--- config.mk ---
export PLATFORM = asap7
export DESIGN_NAME = alu_writeback_flat
export DESIGN_NICKNAME = d
export VERILOG_FILES = /design/src/rtl/alu_pkg.sv /design/src/rtl/alu_writeback_if.sv /design/src/rtl/alu_wb_hold.sv /design/src/rtl/alu_writeback.sv /design/src/flat_wrapper.sv
export SDC_FILE = /design/constraint.sdc
export NUM_CORES = 1
export LEC_CHECK = 0
export ABC_AREA = 0
export BUFFER_PORTS_ARGS = -buffer_cell BUFx4_ASAP7_75t_R
export CAP_MARGIN = 10
export CORE_MARGIN = 1
export CORE_UTILIZATION = 35
export CORNER = WC
export CTS_BUF_LIST = BUFx2_ASAP7_75t_R
export DETAILED_ROUTE_END_ITERATION = 6
export PLACE_DENSITY = 0.69
export SLEW_MARGIN = 0
export SYNTH_ARGS = -nofsm -noshare
export SYNTH_HDL_FRONTEND = slang
export SYNTH_SLANG_ARGS = --single-unit
--- constraint.sdc ---
# times in ps, capacitances in fF
create_clock -name clk -period 680 [get_ports clk]
set_clock_uncertainty 10 [all_clocks]
set_input_delay 136 -clock clk [delete_from_list [all_inputs] [get_ports clk]]
set_output_delay 136 -clock clk [all_outputs]
set_load 1 [all_outputs]
--- src/rtl/alu_pkg.sv ---
// alu_pkg: definitions shared by the ALU writeback slice.
//   - ALU control codes and the register address that receives MUL/DIV side results
//   - encoding of the writeback sequencer states
//   - small decode predicates used by the sequencer
package alu_pkg;

    localparam int CTRL_W = 4;

    localparam logic [CTRL_W-1:0] CTRL_ADD   = 4'h1;
    localparam logic [CTRL_W-1:0] CTRL_SUB   = 4'h2;
    localparam logic [CTRL_W-1:0] CTRL_MUL   = 4'h4;
    localparam logic [CTRL_W-1:0] CTRL_DIV   = 4'h8;
    localparam logic [CTRL_W-1:0] CTRL_ANDI  = 4'hC;
    localparam logic [CTRL_W-1:0] CTRL_ORI   = 4'hE;
    localparam logic [CTRL_W-1:0] CTRL_ADDNF = 4'hF;

    // MUL/DIV side result (high product / remainder) always lands in R0.
    localparam int unsigned R0_ADDR = 0;

    typedef enum logic [1:0] {
        ST_IDLE  = 2'd0,
        ST_WR_RD = 2'd1,
        ST_WR_R0 = 2'd2,
        ST_EXC   = 2'd3
    } wb_state_e;

    // Ops that produce a primary and a side result and so need two write cycles.
    function automatic logic is_two_write(input logic [CTRL_W-1:0] ctrl);
        return (ctrl == CTRL_MUL) || (ctrl == CTRL_DIV);
    endfunction

    // Ops that can raise a signed-overflow trap.
    function automatic logic is_add_sub(input logic [CTRL_W-1:0] ctrl);
        return (ctrl == CTRL_ADD) || (ctrl == CTRL_SUB);
    endfunction

    // Codes that write the register file; anything else is a no-write op.
    function automatic logic is_valid_ctrl(input logic [CTRL_W-1:0] ctrl);
        case (ctrl)
            CTRL_ADD, CTRL_SUB, CTRL_MUL, CTRL_DIV,
            CTRL_ANDI, CTRL_ORI, CTRL_ADDNF: return 1'b1;
            default:                         return 1'b0;
        endcase
    endfunction

endpackage

--- src/rtl/alu_writeback_if.sv ---
// alu_writeback_if: execute-stage result bus (valid/ready handshake).
//   master : execute stage, drives the offer and samples ex_ready
//   slave  : writeback sequencer, samples the offer and drives ex_ready
// Signals: ex_valid, ex_ready, ex_ctrl, ex_wb_en, ex_rd, ex_result, ex_r0,
//          ex_overflow, ex_pc.
interface alu_writeback_if #(
    parameter int DATA_W = 16,
    parameter int REG_AW = 4
);
    logic              ex_valid;
    logic              ex_ready;
    logic [3:0]        ex_ctrl;
    logic              ex_wb_en;
    logic [REG_AW-1:0] ex_rd;
    logic [DATA_W-1:0] ex_result;
    logic [DATA_W-1:0] ex_r0;
    logic              ex_overflow;
    logic [DATA_W-1:0] ex_pc;

    modport master (
        output ex_valid, ex_ctrl, ex_wb_en, ex_rd, ex_result, ex_r0, ex_overflow, ex_pc,
        input  ex_ready
    );

    modport slave (
        input  ex_valid, ex_ctrl, ex_wb_en, ex_rd, ex_result, ex_r0, ex_overflow, ex_pc,
        output ex_ready
    );
endinterface

--- src/rtl/alu_wb_hold.sv ---
// alu_wb_hold: capture register for an accepted ALU result.
//   clk, rst      : clock, asynchronous active-high reset (clears all fields)
//   load          : capture the d_* fields on this edge
//   d_* / q_*     : ctrl, wb_en, rd, result, r0, pc in / registered out
module alu_wb_hold #(
    parameter int DATA_W = 16,
    parameter int REG_AW = 4
) (
    input  logic              clk,
    input  logic              rst,
    input  logic              load,
    input  logic [3:0]        d_ctrl,
    input  logic              d_wb_en,
    input  logic [REG_AW-1:0] d_rd,
    input  logic [DATA_W-1:0] d_result,
    input  logic [DATA_W-1:0] d_r0,
    input  logic [DATA_W-1:0] d_pc,
    output logic [3:0]        q_ctrl,
    output logic              q_wb_en,
    output logic [REG_AW-1:0] q_rd,
    output logic [DATA_W-1:0] q_result,
    output logic [DATA_W-1:0] q_r0,
    output logic [DATA_W-1:0] q_pc
);

    always_ff @(posedge clk or posedge rst) begin
        if (rst) begin
            q_ctrl   <= '0;
            q_wb_en  <= 1'b0;
            q_rd     <= '0;
            q_result <= '0;
            q_r0     <= '0;
            q_pc     <= '0;
        end else if (load) begin
            q_ctrl   <= d_ctrl;
            q_wb_en  <= d_wb_en;
            q_rd     <= d_rd;
            q_result <= d_result;
            q_r0     <= d_r0;
            q_pc     <= d_pc;
        end
    end

endmodule

--- src/rtl/alu_writeback.sv ---
// alu_writeback: serialises captured ALU results onto the single
// register-file write port; MUL/DIV take two write cycles (rd, then R0).
// Optional feature macro: ALU_WB_OVF_TRAP_EN -- when defined, a signed
// overflow on ADD/SUB suppresses the write and raises exc_req until exc_ack.
//   clk, rst         : clock, asynchronous active-high reset
//   ex               : result bus (slave side, valid/ready)
//   rf_we/waddr/wdata: register-file write port
//   exc_req/exc_epc  : overflow trap request and PC of the trapping op
//   exc_ack          : trap accepted by the control unit
module alu_writeback
    import alu_pkg::*;
#(
    parameter int DATA_W = 16,
    parameter int REG_AW = 4
) (
    input  logic              clk,
    input  logic              rst,
    alu_writeback_if.slave    ex,
    output logic              rf_we,
    output logic [REG_AW-1:0] rf_waddr,
    output logic [DATA_W-1:0] rf_wdata,
    output logic              exc_req,
    output logic [DATA_W-1:0] exc_epc,
    input  logic              exc_ack
);

    localparam logic [1:0] IDLE  = ST_IDLE;
    localparam logic [1:0] WR_RD = ST_WR_RD;
    localparam logic [1:0] WR_R0 = ST_WR_R0;
`ifdef ALU_WB_OVF_TRAP_EN
    localparam logic [1:0] EXC   = ST_EXC;
`endif

    logic [1:0]        state_reg;
    logic [1:0]        state_next;
    logic              accept;
    logic              ready;

    logic [3:0]        hold_ctrl;
    logic              hold_wb_en;
    logic [REG_AW-1:0] hold_rd;
    logic [DATA_W-1:0] hold_result;
    logic [DATA_W-1:0] hold_r0;
    logic [DATA_W-1:0] hold_pc;

    assign accept      = ex.ex_valid & ready;
    assign ex.ex_ready = ready;

    alu_wb_hold #(
        .DATA_W (DATA_W),
        .REG_AW (REG_AW)
    ) u_hold (
        .clk      (clk),
        .rst      (rst),
        .load     (accept),
        .d_ctrl   (ex.ex_ctrl),
        .d_wb_en  (ex.ex_wb_en),
        .d_rd     (ex.ex_rd),
        .d_result (ex.ex_result),
        .d_r0     (ex.ex_r0),
        .d_pc     (ex.ex_pc),
        .q_ctrl   (hold_ctrl),
        .q_wb_en  (hold_wb_en),
        .q_rd     (hold_rd),
        .q_result (hold_result),
        .q_r0     (hold_r0),
        .q_pc     (hold_pc)
    );

    // The hold register is free to reload whenever the current cycle is its
    // last use: single-write WR_RD and WR_R0 both release it at the edge.
    always_comb begin
        ready = 1'b1;
        if (rst) begin
            ready = 1'b0;
        end else if (state_reg == WR_RD && is_two_write(hold_ctrl)) begin
            ready = 1'b0;
`ifdef ALU_WB_OVF_TRAP_EN
        end else if (state_reg == EXC) begin
            ready = 1'b0;
`endif
        end
    end

    always_comb begin
        state_next = state_reg;
        if (accept) begin
            if (is_valid_ctrl(ex.ex_ctrl) && ex.ex_wb_en) begin
                state_next = WR_RD;
            end else begin
                state_next = IDLE;
            end
`ifdef ALU_WB_OVF_TRAP_EN
            // Trap takes priority over any write of the offending op.
            if (ex.ex_overflow && is_add_sub(ex.ex_ctrl)) begin
                state_next = EXC;
            end
`endif
        end else begin
            case (state_reg)
                WR_RD:   state_next = is_two_write(hold_ctrl) ? WR_R0 : IDLE;
                WR_R0:   state_next = IDLE;
`ifdef ALU_WB_OVF_TRAP_EN
                EXC:     state_next = exc_ack ? IDLE : EXC;
`endif
                default: state_next = IDLE;
            endcase
        end
    end

    always_ff @(posedge clk or posedge rst) begin
        if (rst) begin
            state_reg <= IDLE;
        end else begin
            state_reg <= state_next;
        end
    end

    // Write port is decoded from state and hold register only, so nothing on
    // the ex bus reaches rf_* combinationally.
    always_comb begin
        rf_we    = 1'b0;
        rf_waddr = hold_rd;
        rf_wdata = hold_result;
        case (state_reg)
            WR_RD: begin
                // MUL/DIV targeting R0: the side result owns R0, skip the primary.
                rf_we = hold_wb_en &&
                        !(is_two_write(hold_ctrl) && hold_rd == REG_AW'(R0_ADDR));
            end
            WR_R0: begin
                rf_we    = 1'b1;
                rf_waddr = REG_AW'(R0_ADDR);
                rf_wdata = hold_r0;
            end
            default: begin
                rf_we = 1'b0;
            end
        endcase
    end

`ifdef ALU_WB_OVF_TRAP_EN
    // hold_pc cannot change in EXC because ex_ready is low there.
    assign exc_req = (state_reg == EXC);
    assign exc_epc = hold_pc;
`else
    logic unused_trap_sigs;
    assign exc_req          = 1'b0;
    assign exc_epc          = '0;
    assign unused_trap_sigs = ^{exc_ack, ex.ex_overflow, hold_pc};
`endif

endmodule

--- src/flat_wrapper.sv ---
// flat-port wrapper written by rule: the top's interface ports become plain ports
module alu_writeback_flat import alu_pkg::*;
#(
    parameter int DATA_W = 16,
    parameter int REG_AW = 4
)
  (clk, rst, rf_we, rf_waddr, rf_wdata, exc_req, exc_epc, exc_ack, ex_ex_valid, ex_ex_ctrl, ex_ex_wb_en, ex_ex_rd, ex_ex_result, ex_ex_r0, ex_ex_overflow, ex_ex_pc, ex_ex_ready);
  alu_writeback_if #(.DATA_W(DATA_W), .REG_AW(REG_AW)) ex_i ();
  input  logic clk;
  input  logic rst;
  output logic rf_we;
  output logic [REG_AW-1:0] rf_waddr;
  output logic [DATA_W-1:0] rf_wdata;
  output logic exc_req;
  output logic [DATA_W-1:0] exc_epc;
  input  logic exc_ack;
  input wire logic [$bits(ex_i.ex_valid)-1:0] ex_ex_valid;
  input wire logic [$bits(ex_i.ex_ctrl)-1:0] ex_ex_ctrl;
  input wire logic [$bits(ex_i.ex_wb_en)-1:0] ex_ex_wb_en;
  input wire logic [$bits(ex_i.ex_rd)-1:0] ex_ex_rd;
  input wire logic [$bits(ex_i.ex_result)-1:0] ex_ex_result;
  input wire logic [$bits(ex_i.ex_r0)-1:0] ex_ex_r0;
  input wire logic [$bits(ex_i.ex_overflow)-1:0] ex_ex_overflow;
  input wire logic [$bits(ex_i.ex_pc)-1:0] ex_ex_pc;
  output wire logic [$bits(ex_i.ex_ready)-1:0] ex_ex_ready;
  assign ex_i.ex_valid = ex_ex_valid;
  assign ex_i.ex_ctrl = ex_ex_ctrl;
  assign ex_i.ex_wb_en = ex_ex_wb_en;
  assign ex_i.ex_rd = ex_ex_rd;
  assign ex_i.ex_result = ex_ex_result;
  assign ex_i.ex_r0 = ex_ex_r0;
  assign ex_i.ex_overflow = ex_ex_overflow;
  assign ex_i.ex_pc = ex_ex_pc;
  assign ex_ex_ready = ex_i.ex_ready;
  alu_writeback #(.DATA_W(DATA_W), .REG_AW(REG_AW)) u_core (.clk(clk), .rst(rst), .ex(ex_i), .rf_we(rf_we), .rf_waddr(rf_waddr), .rf_wdata(rf_wdata), .exc_req(exc_req), .exc_epc(exc_epc), .exc_ack(exc_ack));
endmodule
==> results of run 1 <==
[cell type report]
| cell class | count | area, um2 | share of cell area |
|---|---|---|---|
| clock inverter | 3 | 0.190 | 0.00433 |
| multi-input combinational | 136 | 13.2 | 0.302 |
| clock buffer | 5 | 0.365 | 0.00833 |
| inverter | 44 | 1.95 | 0.0446 |
| timing repair buffer | 70 | 7.00 | 0.160 |
| tie | 60 | 2.62 | 0.0600 |
| tap | 72 | 2.10 | 0.0480 |
| sequential | 43 | 16.3 | 0.372 |
[critical path, cell delays in order (launching register included)]
cell	delay (ps)
DFFASRHQNx1	125
INVx2	66
AND5x2	126
NOR2x1	35
BUFx4	47
[metal layers]
layer / track usage / vias up
M5: 0.0210 / 0
M1: - / 964
M4: 0.0286 / 46
M2: 0.126 / 1321
M6: 0 / 0
M3: 0.125 / 122
M7: 0 / -
[power breakdown]
part | total (uW) | switching (uW) | internal [uW]
combinational | 41.0 | 16.2 | 24.5
clock | 25.7 | 18.6 | 7.07
sequential | 63.0 | 2.88 | 60.0
[stage by stage]
step | std cells | setup slack, ps | util
5_1_grt | 433 | 21.6 | 0.458
4_1_cts | 433 | 43.4 | 0.458
3_3_place_gp | 425 | 153 | 0.452
6_report | 433 | 50.3 | 0.458
2_1_floorplan | 316 | 80.5 | -
3_5_place_dp | 425 | 144 | 0.452
[cell families (layout without fill, tap and decap cells)]
logic type | Yosys count | in the layout
buffers and inverters | 77 | 122
AND/OR/NAND/NOR | 74 | 74
AO/OA/AOI/OAI | 60 | 60
flip-flops | 43 | 43
other | 2 | 60
XOR/XNOR | 2 | 2
[path summary, 6_finish.rpt]
check | startpoint | to | slack (ps) | depth (start not counted)
min | ex_ex_wb_en | u_core.state_reg[0] | 71 | 2
min reg2reg | u_core.u_hold.q_result[14] | u_core.u_hold.q_result[14] | 94 | 2
max in group asynchronous | rst | u_core.u_hold.q_r0[10] | 421 | 3
max reg2reg | u_core.state_reg[0] | u_core.u_hold.q_result[2] | 141 | 4
min in group asynchronous | rst | u_core.u_hold.q_r0[2] | 73 | 2
max | u_core.state_reg[0] | ex_ex_ready | 50 | 4
[layout by cell type (no fill, tap or decap), types with 4 or more instances in the layout]
cell	synthesis	final
INVx2	1	4
TIELOx1	1	17
BUFx2	25	10
OR3x1	57	57
DFFASRHQNx1	43	43
INVx1	43	42
TIEHIx1	1	43
BUFx4	0	65
AND2x2	5	5
OA21x2	57	57
==> results.sh, run 1 <==
export IMPL_grt_max_degree=43
export IMPL_numCtsBuffers=5
export IMPL_clock_sinks=43
export IMPL_port_buffers=65
export IMPL_fp_row_count=36
export IMPL_grt_pass1_wl_mm=1.09
export IMPL_fin_nets=422
export IMPL_drive_above_1_share=0.402
export IMPL_synth_ff_type="DFFASRHQNx1"
export IMPL_die_w_um=11.9
export IMPL_status="finished, final reports clean"
export IMPL_synth_yosys_seq_area_share=0.475
export IMPL_syn_area_um2=34.4
export IMPL_async_flop_share=1.00
export IMPL_synth_largest_area_cell="DFFASRHQNx1"
export IMPL_grt_overflow=0
export IMPL_start_kind="register"
export IMPL_p_per_area_nw_per_um2=2960
export IMPL_syn_area_per_cell_um2=0.133
export IMPL_synth_compound_area_frac=0.178
export IMPL_routabilityCongestion=0.501
export IMPL_synthSimpleGateAreaFrac=0.197
export IMPL_worstMarginPinSlew_ps=233
export IMPL_hold_ws_ps=71.5
export IMPL_rsz0062_at_grt="false"
export IMPL_num_vias=2453
export IMPL_area_growth_pct=27.4
export IMPL_start_util=0.360
export IMPL_wl_per_cell_um=1.62
export IMPL_fin_crit_sh=0.926
export IMPL_n_fill_cell=539
export IMPL_largestRegisters="u_core.u_hold.q_r0: 16 flops, u_core.u_hold.q_result: 16 flops"
export IMPL_core_area_um2=95.5
export IMPL_cts_htree_levels=2
export IMPL_top_layer="M5"
export IMPL_cap_violations=0
export IMPL_hold_buffers=0
export IMPL_drc=0
export IMPL_die_h_um=11.9
export IMPL_dp_hpwl_um=514
export IMPL_dieArea_um2=142
export IMPL_critical_path_class="register to output pin"
export IMPL_end_kind="output pin"
export IMPL_first_pass_iters=3
export IMPL_synth_cells=258
export IMPL_cts_root_buffer="BUFx2"
export IMPL_place_area_um2=43.2
export IMPL_clock_fmax_ghz=1.59
export IMPL_wl_m4_um=67
export IMPL_finalInstanceArea_um2=43.8
export IMPL_yosysTopAreaCellShare=0.475
export IMPL_ant_nets=0
export IMPL_routed_wl_um=703
export IMPL_synthDistinctLibCells=23
export IMPL_cts_resized_gates=0
export IMPL_routedLengthm2_um=254
export IMPL_drtIter0Drc=50
export IMPL_slew_viol_final=0
export IMPL_synthTopCellsByCount="OA21x2, OR3x1, DFFASRHQNx1, INVx1, BUFx2"
export IMPL_clkSlewWorstSetupHoldPaths_ps=56
export IMPL_grt_pass1_vias=2438
export IMPL_min_period_ps=630
export IMPL_yosysWarnings=1
export IMPL_max_slew_margin=0.271
export IMPL_hold_violations=0
export IMPL_required_ps=534
export IMPL_wl_m3_um=344
export IMPL_synthXorXnorAreaFrac=0.00976
export IMPL_tns_ps=0
export IMPL_crit_fanout=22
export IMPL_peakVddDrop_mv=0.877
export IMPL_io_pins=101
export IMPL_vias_per_cell=5.67
export IMPL_yosys_register_bits=43
export IMPL_worstHoldPathType="input pin to register"
export IMPL_cts_path_max_buffers=2
export IMPL_synth_comb_area_leader="simple AND/OR/NAND/NOR gates"
export IMPL_grt_util_all_layers=0.0614
export IMPL_synth_area_leaders="DFFASRHQNx1, OA21x2, OR3x1, INVx1, BUFx2"
export IMPL_p_total_uw=130
export IMPL_antenna_cells=0
export IMPL_clk_latency_ps=80
export IMPL_cts_tree="done"
export IMPL_cts_setup_buffers=0
export IMPL_setup_viol_count_final=0
export IMPL_cp_arrival_ps=484
export IMPL_p_leak_uw=0.413
export IMPL_synth_fa_ha_area_frac=0
Power figures use the tool's default switching activity.
==> run 2: changes to the inputs <==
==> constraint.sdc (replaced) <==
# times in ps, capacitances in fF
create_clock -name clk -period 720 [get_ports clk]
set_clock_uncertainty 10 [all_clocks]
set_input_delay 144 -clock clk [delete_from_list [all_inputs] [get_ports clk]]
set_output_delay 144 -clock clk [all_outputs]
set_load 1 [all_outputs]
==> run 2 against run 1 <==
Effect of this change: register-to-register slack better by 32 ps; final area stayed put; global-route usage is 0.15 points higher; utilization stayed put; sequential share of layout area stayed put; clock-buffer cell count stayed put; via count is 1.8% higher; largest cell class unchanged; largest power group unchanged.
==> results.sh, run 2 (same netlist as run 1, synthesis figures left out) <==
export IMPL_end_kind="output pin"
export IMPL_cts_resized_gates=0
export IMPL_core_area_um2=95.5
export IMPL_dieArea_um2=142
export IMPL_worstMarginPinSlew_ps=236
export IMPL_worstHoldPathType="input pin to register"
export IMPL_num_vias=2497
export IMPL_fin_nets=422
export IMPL_crit_fanout=22
export IMPL_clock_fmax_ghz=1.56
export IMPL_first_pass_iters=2
export IMPL_place_area_um2=43.2
export IMPL_io_pins=101
export IMPL_rr_startpoint="u_core.state_reg[0]"
export IMPL_grt_overflow=0
export IMPL_grt_pass1_vias=2448
export IMPL_hold_violations=0
export IMPL_setup_viol_count_final=0
export IMPL_p_per_area_nw_per_um2=2800
export IMPL_hold_buffers=0
export IMPL_port_buffers=65
export IMPL_required_ps=566
export IMPL_die_w_um=11.9
export IMPL_whs_path_depth=2
export IMPL_ant_nets=0
export IMPL_start_util=0.360
export IMPL_hold_path_startpoint="ex_ex_wb_en"
export IMPL_cts_root_buffer="BUFx2"
export IMPL_ff2ff_path_depth=4
export IMPL_final_cell_mix="BUFx4, OR3x1, OA21x2, DFFASRHQNx1, TIEHIx1"
export IMPL_instances_no_fill=433
export IMPL_peakVddDrop_mv=0.668
export IMPL_r2r_slack_ps=173
export IMPL_drc=0
export IMPL_max_slew_margin=0.264
export IMPL_cts_path_max_buffers=2
export IMPL_cap_violations=0
export IMPL_rr_endpoint="u_core.u_hold.q_r0[10]"
export IMPL_p_leak_uw=0.413
export IMPL_setup_slack_ps=78.1
export IMPL_slew_viol_final=0
export IMPL_largestRegisters="u_core.u_hold.q_r0: 16 flops, u_core.u_hold.q_result: 16 flops"
export IMPL_cts_tree="done"
export IMPL_wl_m3_um=349
export IMPL_routed_wl_um=712
export IMPL_cts_setup_buffers=0
export IMPL_min_period_ps=642
export IMPL_wl_per_cell_um=1.64
export IMPL_finalInstanceArea_um2=43.8
export IMPL_numCtsBuffers=5
export IMPL_clock_sinks=43
export IMPL_dp_hpwl_um=522
export IMPL_n_fill_cell=536
export IMPL_cts_htree_levels=2
export IMPL_fin_crit_sh=0.892
export IMPL_rsz0062_at_grt="false"
export IMPL_status="finished, final reports clean"
export IMPL_tns_ps=0
export IMPL_fp_row_count=36
export IMPL_antenna_cells=0
export IMPL_routedLengthm2_um=256
export IMPL_wl_m4_um=69
export IMPL_critical_path_class="register to output pin"
export IMPL_start_kind="register"
export IMPL_die_h_um=11.9
export IMPL_clkSlewWorstSetupHoldPaths_ps=63
export IMPL_drtIter0Drc=59
export IMPL_drive_above_1_share=0.402
export IMPL_mostFrequentLayoutCell="BUFx4"
export IMPL_area_growth_pct=27.4
export IMPL_hold_end="u_core.state_reg[0]"
export IMPL_top_layer="M5"
export IMPL_vias_per_cell=5.77
export IMPL_grt_pass1_wl_mm=1.13
export IMPL_clk_latency_ps=83
export IMPL_place_inst=425
export IMPL_cp_arrival_ps=488
export IMPL_grt_max_degree=43
export IMPL_pre_cts_slack_ps=177
export IMPL_routabilityCongestion=0.502
export IMPL_grt_util_all_layers=0.0629
-- run 2: where the power goes --
| group | internal, uW | total (uW) | switching (uW) | leakage [uW] |
|---|---|---|---|---|
| logic | 23.2 | 38.9 | 15.4 | 0.294 |
| registers | 56.7 | 59.5 | 2.71 | 0.113 |
| clock network | 6.69 | 24.3 | 17.6 | 0.00719 |
| total | 86.5 | 123 | 35.8 | 0.413 |
-- run 2: how the worst max path moves through the flow --
stage,end,cells after the start,from
finish,ex_ex_ready,4,u_core.state_reg[0]
global route,ex_ex_ready,4,u_core.state_reg[0]
CTS,ex_ex_ready,4,u_core.state_reg[0]
detailed placement,ex_ex_ready,4,u_core.state_reg[0]
global placement,ex_ex_ready,4,u_core.state_reg[0]
floorplan,u_core.u_hold.q_rd[3],5,rst
-- run 2: worst max-delay path, cell delays in order, from the launching register on --
cell         delay, ps
DFFASRHQNx1        127
INVx2               67
AND5x2             126
NOR2x1              35
BUFx4               47
-- run 2: layout make-up --
type                       instances  area, um2  area share
timing repair buffer              70       7.00       0.160
tap                               72       2.10      0.0480
clock buffer                       5      0.365     0.00833
clock inverter                     3      0.190     0.00433
sequential                        43       16.3       0.372
multi-input combinational        136       13.2       0.302
tie                               60       2.62      0.0600
inverter                          44       1.95      0.0446
-- run 2: through the flow --
stage	hold WS, ps	power, uW	util
after detailed placement	95.4	100	0.452
after global routing	67.2	127	0.458
after floorplan	93.1	87.7	-
final	74.1	123	0.458
after global placement	95.0	99.6	0.452
after CTS	71.4	124	0.458
-- run 2: routing by layer --
| layer | vias to the layer above | global-route usage |
|---|---|---|
| M1 | 964 | - |
| M2 | 1331 | 0.135 |
| M3 | 153 | 0.126 |
| M4 | 49 | 0.0272 |
| M5 | 0 | 0.0207 |
| M6 | 0 | 0 |
| M7 | - | 0 |
